**config.mk**
```make
export PLATFORM = asap7
export DESIGN_NAME = dm_bus_bridge
export DESIGN_NICKNAME = d
export VERILOG_FILES = /design/src/rtl/dm_bus_pkg.sv /design/src/rtl/dm_lane_align.sv /design/src/rtl/dm_bus_bridge.sv
export SDC_FILE = /design/constraint.sdc
export NUM_CORES = 1
export LEC_CHECK = 0
export BUFFER_PORTS_ARGS = -buffer_cell BUFx3_ASAP7_75t_R
export CAP_MARGIN = 40
export CORE_MARGIN = 1
export CORE_UTILIZATION = 35
export CORNER = BC
export DETAILED_ROUTE_END_ITERATION = 8
export GPL_TIMING_DRIVEN = 0
export HOLD_SLACK_MARGIN = 2.0
export PLACE_DENSITY = 0.68
export REMOVE_ABC_BUFFERS = 1
export SLEW_MARGIN = 25
export SYNTH_ARGS = -nofsm -noshare
export SYNTH_HDL_FRONTEND = slang
export SYNTH_SLANG_ARGS = --single-unit
```
**constraint.sdc**
```tcl
# times in ps, capacitances in fF
create_clock -name clk -period 465 [get_ports clk]
set_input_delay 93 -clock clk [delete_from_list [all_inputs] [get_ports clk]]
set_output_delay 93 -clock clk [all_outputs]
set_load 2 [all_outputs]
```
**src/rtl/dm_bus_pkg.sv**
```systemverilog
// dm_bus_pkg: shared definitions for the data-memory bus bridge.
//   - FSM state encoding (ST_IDLE, ST_BUS, ST_RESP)
//   - access size codes (SZ_BYTE, SZ_HALF, SZ_WORD; 2'b11 is reserved)
//   - access_legal(): alignment / size legality check for a core request
package dm_bus_pkg;

  typedef enum logic [1:0] {
    ST_IDLE = 2'd0,
    ST_BUS  = 2'd1,
    ST_RESP = 2'd2
  } state_e;

  localparam logic [1:0] SZ_BYTE = 2'b00;
  localparam logic [1:0] SZ_HALF = 2'b01;
  localparam logic [1:0] SZ_WORD = 2'b10;

  // Bytes may sit anywhere, halves need even addresses, words need
  // 4-byte alignment; the reserved size code is never legal.
  function automatic logic access_legal(input logic [1:0] size,
                                        input logic [1:0] off);
    logic ok;
    case (size)
      SZ_BYTE: ok = 1'b1;
      SZ_HALF: ok = ~off[0];
      SZ_WORD: ok = (off == 2'b00);
      default: ok = 1'b0;
    endcase
    return ok;
  endfunction

endpackage

```
**src/rtl/dm_lane_align.sv**
```systemverilog
// dm_lane_align: combinational load-data aligner.
// Shifts the addressed byte lane(s) of a bus read word down to bit 0 and
// sign- or zero-extends bytes and halves; words pass straight through.
// Ports:
//   rdata [31:0] in   raw bus read word
//   off   [1:0]  in   byte offset within the word
//   size  [1:0]  in   access size code
//   sign         in   1 = sign-extend, 0 = zero-extend
//   data  [31:0] out  aligned, extended load data
module dm_lane_align
  import dm_bus_pkg::*;
(
  input  logic [31:0] rdata,
  input  logic [1:0]  off,
  input  logic [1:0]  size,
  input  logic        sign,
  output logic [31:0] data
);

  logic [31:0] shifted;

  always_comb begin
    shifted = rdata >> {off, 3'b000};
    case (size)
      SZ_BYTE: data = {{24{sign & shifted[7]}}, shifted[7:0]};
      SZ_HALF: data = {{16{sign & shifted[15]}}, shifted[15:0]};
      default: data = shifted;
    endcase
  end

endmodule

```
**src/rtl/dm_bus_bridge.sv**
```systemverilog
// dm_bus_bridge: multi-cycle bridge from the core load/store path to a
// word-wide memory bus with variable wait states.
// Ports:
//   clk, rst (async, active-low)
//   cpu_req/we/size/sign/addr/wdata  core request, held while cpu_stall=1
//   cpu_rdata, cpu_err               result, valid in the RESP cycle
//   cpu_stall                        combinational hold for the core
//   bus_req/we/be/addr/wdata         registered bus transaction
//   bus_ack, bus_rdata               bus completion and read data
// Parameters: TIMEOUT (BUS cycles without ack before abort, 0 = never),
//             CNT_W (counter width, 2^CNT_W > TIMEOUT).
module dm_bus_bridge
  import dm_bus_pkg::*;
#(
  parameter int TIMEOUT = 16,
  parameter int CNT_W   = 5
) (
  input  logic        clk,
  input  logic        rst,
  input  logic        cpu_req,
  input  logic        cpu_we,
  input  logic [1:0]  cpu_size,
  input  logic        cpu_sign,
  input  logic [31:0] cpu_addr,
  input  logic [31:0] cpu_wdata,
  output logic [31:0] cpu_rdata,
  output logic        cpu_stall,
  output logic        cpu_err,
  output logic        bus_req,
  output logic        bus_we,
  output logic [3:0]  bus_be,
  output logic [31:0] bus_addr,
  output logic [31:0] bus_wdata,
  input  logic        bus_ack,
  input  logic [31:0] bus_rdata
);

  localparam logic [CNT_W-1:0] TO_LAST = CNT_W'((TIMEOUT == 0) ? 0 : TIMEOUT - 1);

  state_e      state_q, state_d;
  logic        we_q, we_d;
  logic [3:0]  be_q, be_d;
  logic [31:0] addr_q, addr_d;
  logic [31:0] wdata_q, wdata_d;
  logic [1:0]  size_q, size_d;
  logic        sign_q, sign_d;
  logic [1:0]  off_q, off_d;
  logic [31:0] rdata_q, rdata_d;
  logic        err_q, err_d;
  logic [CNT_W-1:0] cnt_q, cnt_d;

  logic [1:0]  req_off;
  logic [3:0]  req_be;
  logic [31:0] req_wdata;
  logic [31:0] load_data;
  logic        timeout_hit;

  dm_lane_align u_align (
    .rdata (bus_rdata),
    .off   (off_q),
    .size  (size_q),
    .sign  (sign_q),
    .data  (load_data)
  );

  // Byte enables and lane replication for the incoming request, so the
  // addressed bytes land on the right lanes whatever the offset.
  always_comb begin
    req_off = cpu_addr[1:0];
    case (cpu_size)
      SZ_BYTE: begin
        req_be    = 4'b0001 << req_off;
        req_wdata = {4{cpu_wdata[7:0]}};
      end
      SZ_HALF: begin
        req_be    = 4'b0011 << req_off;
        req_wdata = {2{cpu_wdata[15:0]}};
      end
      default: begin
        req_be    = 4'b1111;
        req_wdata = cpu_wdata;
      end
    endcase
  end

  assign timeout_hit = (TIMEOUT != 0) && (cnt_q == TO_LAST);

  always_comb begin
    state_d = state_q;
    we_d    = we_q;
    be_d    = be_q;
    addr_d  = addr_q;
    wdata_d = wdata_q;
    size_d  = size_q;
    sign_d  = sign_q;
    off_d   = off_q;
    rdata_d = rdata_q;
    err_d   = 1'b0;       // error is only ever raised for the RESP cycle
    cnt_d   = cnt_q;

    case (state_q)
      ST_IDLE: begin
        if (cpu_req) begin
          if (access_legal(cpu_size, req_off)) begin
            state_d = ST_BUS;
            we_d    = cpu_we;
            be_d    = req_be;
            addr_d  = {cpu_addr[31:2], 2'b00};
            wdata_d = req_wdata;
            size_d  = cpu_size;
            sign_d  = cpu_sign;
            off_d   = req_off;
            cnt_d   = '0;
          end else begin
            state_d = ST_RESP;
            err_d   = 1'b1;
            rdata_d = '0;
          end
        end
      end
      ST_BUS: begin
        // Ack is checked first so it wins over a same-cycle timeout.
        if (bus_ack) begin
          state_d = ST_RESP;
          rdata_d = we_q ? 32'd0 : load_data;
          cnt_d   = '0;
        end else if (timeout_hit) begin
          state_d = ST_RESP;
          err_d   = 1'b1;
          rdata_d = '0;
          cnt_d   = '0;
        end else begin
          cnt_d = cnt_q + 1'b1;
        end
      end
      ST_RESP: state_d = ST_IDLE;
      default: state_d = ST_IDLE;
    endcase
  end

  always_ff @(posedge clk or negedge rst) begin
    if (!rst) begin
      state_q <= ST_IDLE;
      we_q    <= 1'b0;
      be_q    <= '0;
      addr_q  <= '0;
      wdata_q <= '0;
      size_q  <= SZ_BYTE;
      sign_q  <= 1'b0;
      off_q   <= '0;
      rdata_q <= '0;
      err_q   <= 1'b0;
      cnt_q   <= '0;
    end else begin
      state_q <= state_d;
      we_q    <= we_d;
      be_q    <= be_d;
      addr_q  <= addr_d;
      wdata_q <= wdata_d;
      size_q  <= size_d;
      sign_q  <= sign_d;
      off_q   <= off_d;
      rdata_q <= rdata_d;
      err_q   <= err_d;
      cnt_q   <= cnt_d;
    end
  end

  // bus_req decodes straight from the state flop, so an asynchronous
  // reset mid-transaction drops it without waiting for a clock edge.
  assign bus_req   = (state_q == ST_BUS);
  assign bus_we    = we_q;
  assign bus_be    = be_q;
  assign bus_addr  = addr_q;
  assign bus_wdata = wdata_q;
  assign cpu_rdata = rdata_q;
  assign cpu_err   = err_q;
  assign cpu_stall = ((state_q == ST_IDLE) && cpu_req) || (state_q == ST_BUS);

endmodule

```
* Word-level counts from Yosys, hierarchy flattened *
Cells that the tools add are included.

cells by class
  shift operators = 3
  bitwise logic cells = 3
  equal/unequal tests = 9
  $add $sub $neg = 1
  muxes and demuxes = 27
  reduce and logical (&&, ||, !) cells = 11

operators with widths
  cell                                             count
  case mux 32 bit (2 select lines)                 3
  two-way mux 32 bit                               5
  >> shifter 32 x 5 -> 32 bit                      1
  two-way mux 5 bit                                4
  case mux 5 bit (2 select lines)                  1
  zero test 2 bit                                  4
  two-way mux 2 bit                                4
  case mux 4 bit (2 select lines)                  1
  == test 2 x 1 -> 1 bit, second input constant    3
  two-way mux 1 bit                                6
  != test 2 bit, second input constant             3
  AND reduction 3 bit                              2
  adder 5 x 1 -> 5 bit, second input constant      1
  == test 5 x 4 -> 1 bit, second input constant    1
  case mux 2 bit (2 select lines)                  1
  AND reduction 4 bit                              1
  left shift 1 x 2 -> 4 bit, first input constant  1
  left shift 2 x 2 -> 4 bit, first input constant  1
  != test 3 x 1 -> 1 bit, second input constant    1
  case mux 1 bit (3 select lines)                  1
  AND 1 bit                                        2
  == test 2 bit, second input constant             1
  case mux 1 bit (2 select lines)                  1
  AND reduction 2 bit                              1
  other kinds (4)                                  4

word-level totals
  output and inout bits = 104
  bits of input ports = 104
  bits in registers = 112
  logic and storage cells = 65

* Logic depth before layout (Yosys ltp) *
  depth after elaboration = 7
  gate-level depth with buffers = 8
  gate-level depth less buffers = 5

* Modules after synthesis *
Synthesis repeated with hierarchy kept, for this count alone.

unflattened totals
  cell total of the unflattened synthesis = 732
  area, all modules = 97.001 sq um

by module, submodules not included
  module         cells an instance  area each (sq um)  times used
  dm_bus_bridge  584                83.529             1
  dm_lane_align  148                13.472             1

* Worst setup path before layout *
OpenSTA, ideal clock, no wires.

  path type = input to register
  start point = input port cpu_size[0]
  end point = register wdata_q[24] (netlist: bus_wdata[24])
  arrival = 223.7 ps
  required time = 450.0 ps
  setup slack = 226.2 ps
  cell stages on the path = 7
  buffers on the path = 2
  setup time = 15.0 ps
  path through = OR2x2 -> BUFx6f -> OAI21x1 -> AND2x4 -> BUFx3 -> OA211x2 -> AOI21x1

on the way
  cells in the longest elaborated chain, start to end = 5
  elaborated cells between the ends (all ways) = 8
  classes of those cells = 2 x eq/ne; 4 x mux; 2 x reduce/logical

RTL lines
  what                                         RTL line              RTL
  start: declaration                           dm_bus_bridge.sv:22   input logic [1:0] cpu_size,
  == test 2 bit, or another cell as far along  dm_bus_pkg.sv:22      case (size)
  case mux 1 bit (3 select lines)              dm_bus_pkg.sv:22
  two-way mux 1 bit                            dm_bus_bridge.sv:103  if (cpu_req) begin
  two-way mux 1 bit                            dm_bus_bridge.sv:101  case (state_q)
  AND reduction 3 bit (no line)                --
  end signal: assignment                       dm_bus_bridge.sv:159  wdata_q <= wdata_d;
  end: declaration                             dm_bus_bridge.sv:44   logic [31:0] wdata_q, wdata_d;

Several ways; a longest one is shown, not always the timed one. The select of a mux whose other input is x is not followed.
A chain may end at the register's enable or synchronous reset.

* Final worst setup path *
  start point = input port cpu_size[1]
  end point = register wdata_q[1] (netlist: bus_wdata[1])

on the way
  cells in the longest elaborated chain, start to end = 5
  elaborated cells between the ends (all ways) = 7
  classes of those cells = 2 x eq/ne; 3 x mux; 2 x reduce/logical

RTL lines
  what                                         RTL line
  == test 2 bit, or another cell as far along  dm_bus_pkg.sv:22
  case mux 1 bit (3 select lines) (*)          dm_bus_pkg.sv:22
  two-way mux 1 bit (*)                        dm_bus_bridge.sv:103
  two-way mux 1 bit (*)                        dm_bus_bridge.sv:101
  AND reduction 3 bit (no line) (*)            --

Every way passes the cells marked *; elsewhere a longest branch is shown, timed or not. The select of a mux whose other input is x is not followed.

==> results.yml <==
yosys:
  ys_ff_latch: 112
  synthAdderAreaFrac: 0
  synth_seq_area_share: 0.475
  postSynthAreaPerCell_um2: 0.134
  synth_comb_area_leader: "compound AO/OA/AOI/OAI gates"
  synth_top_flop_cell: "DFFASRHQNx1"
  async_flop_share: 1.00
  synth_compound_area_frac: 0.247
  yosys.area_share.simple: 0.162
  synth_xor_area_frac: 0
  synth.distinct_cells: 29
  synthesis.area_um2: 89.3
  yosys_warnings: 1
  netlist_instances: 668
timing:
  finalHoldViolCount: 0
  layout_setup_ws_ps: 80.0
  fin_crit_sh: 0.828
  holdWs_ps: 40.1
  relSlewSlack: 0.481
  fin_worst_skew_ps: 4.02
  setup_violations: 0
  slew_violations: 0
  rsz0062_at_grt: "false"
  tns_ps: 0
  max_freq_ghz: 2.60
  layout_min_cycle_time_ps: 385
  tightest_slew_ps: 166
finish:
  final_common_cell: "BUFx3"
  antennaDiodeCount: 0
  multi_input_area_um2: 36.5
  seq_area_um2: 42.5
  nFillCells: 1333
  final_cell_mix: "BUFx3, INVx1, DFFASRHQNx1, TIEHIx1, AO21x1"
  finish.utilization: 0.464
  final_nets: 1059
  area_growth_pct: 29.6
  drive_above_1_share: 0.352
route:
  drt_first_pass_iters: 4
  drtAntennaViolNets: 0
  vias: 6997
  viasPerCell: 6.50
  drc_errors: 0
  drt_wl_total_mm: 2.24
  first_iter_violations: 170
  wl_per_cell_um: 2.08
job:
  maxCapViolCount: 0
setup_path:
  cp-end-kind: "flop"
  critical_path_class: "in -> reg"
  cp.arrival_ps: 423
  required_ps: 503
  cp-start-kind: "primary input"
  worstPathMaxFanout: 39
global_route:
  grt_pass1_wl_mm: 3.44
  overflow: 0
  grt_pass1_vias: 6551
  grt_max_degree: 47
  groute.usage.overall: 0.0831
cts:
  cts_made_buffers: 9
  cts_root_buf: "BUFx4"
  clock_sinks: 112
  htreeDepth: 3
  holdBufCountCts: 0
  cts_tree: "done"
  clk_pin_slew_worst_paths_ps: 26
  clock_path_buffers: 2
  cts_setup_buffers: 0
  ctsResizeCount: 0
  worstSkewPairLatency_ps: 52
placement:
  gp_congestion: 0.553
  dp_hpwl_mm: 1.61
  portBuffers: 205
  dp_slack_ps: 36.0
die:
  num_rows: 58
  initial_core_util: 0.358
  core-area_um2: 249
  dieArea_um2: 323
  die_w_um: 18.0
  pin_count: 208
  die_h_um: 18.0
status:
  status: "complete, no violations"
power:
  power.leakage_nw: 60.8
  power_density_nw_per_um2: 14200
  vdd_ir_drop_max_mv: 3.57
min_path:
  hold_path.class: "reg -> reg"
==> worst paths after layout <==
check | startpoint | end | slack, ps | cells after the start
setup / recovery | cpu_size[1] | bus_wdata[1] | 80 | 10
hold / removal | bus_wdata[24] | bus_wdata[24] | 40 | 1
setup reg to reg | state_q[1] | bus_wdata[20] | 185 | 6
hold reg to reg | bus_wdata[24] | bus_wdata[24] | 40 | 1
max in group asynchronous | rst | cpu_rdata[8] | 355 | 2
min in group asynchronous | rst | bus_addr[15] | 41 | 1
==> stage by stage <==
stage	cells	total power [mW]	cell area, um^2
global placement	1051	1.44	111
detailed placement	1060	1.45	113
CTS	1076	1.65	116
finish	1076	1.64	116
floorplan	730	1.12	89.9
global route	1076	1.71	116
==> per-layer routing <==
| layer | global-route usage | wire length, um | part of all wire | up-vias |
|---|---|---|---|---|
| M2 | 0.191 | 855 | 0.38 | 3795 |
| M7 | 0 | 0 | 0 | - |
| M6 | 0 | 0 | 0 | 0 |
| M4 | 0.0546 | 358 | 0.16 | 86 |
| M1 | - | - | - | 2652 |
| M5 | 0.0234 | 75 | 0.033 | 0 |
| M3 | 0.145 | 949 | 0.42 | 464 |
==> Yosys cell counts (all sizes together), types with 2 or more instances <==
library cell,n,share of area
OR3,22,0.022
AND4,2,0.0023
AO221,2,0.0033
OA21,19,0.022
OR2,2,0.0020
AND3,58,0.057
AO32,2,0.0026
AOI21,25,0.033
OA211,41,0.054
BUF,50,0.048
AND2,30,0.030
INV,136,0.067
NAND2,42,0.042
DFFASRHQN,112,0.48
NOR2,6,0.0059
AO22,31,0.048
AO21,83,0.081
==> registers in the layout (all words and copies together) (netlist names) <==
| register | flops |
|---|---|
| size_q | 2 |
| cnt_q | 5 |
| cpu_err | 1 |
| bus_wdata | 32 |
| bus_be | 4 |
| bus_addr | 30 |
| bus_we | 1 |
| cpu_rdata | 32 |
| sign_q | 1 |
| state_q | 2 |
| off_q | 2 |
==> power breakdown <==
part	total [mW]	internal [mW]	switching, mW
registers	0.601	0.518	0.0829
logic	0.833	0.433	0.400
clock network	0.208	0.0625	0.145
total	1.64	1.01	0.628
==> area by class of cell <==
cell class	count	share of cell area
tie	114	0.0431
timing repair buffer	214	0.174
clock buffer	9	0.00794
tap	116	0.0292
clock inverter	7	0.0117
inverter	136	0.0517
multi-input combinational	368	0.315
sequential	112	0.367
==> kinds of logic (layout without fill, tap and decap cells) <==
group / count (synthesis) / in the layout
other: 2 / 114
DFF: 112 / 112
AOI/OAI and AO/OA: 205 / 205
and+or+nand+nor: 163 / 163
buffers and inverters: 186 / 366
==> worst max-delay path: stages <==
cell and delay, ps:
BUFx3 39, OR2x2 50, OAI21x1 47, BUFx6f 30, BUFx12 25, NAND2x2 21
BUFx16f 26, BUFx16f 20, BUFx12f 19, AO21x1 16
No activity file was read; power rests on OpenSTA's default activity.
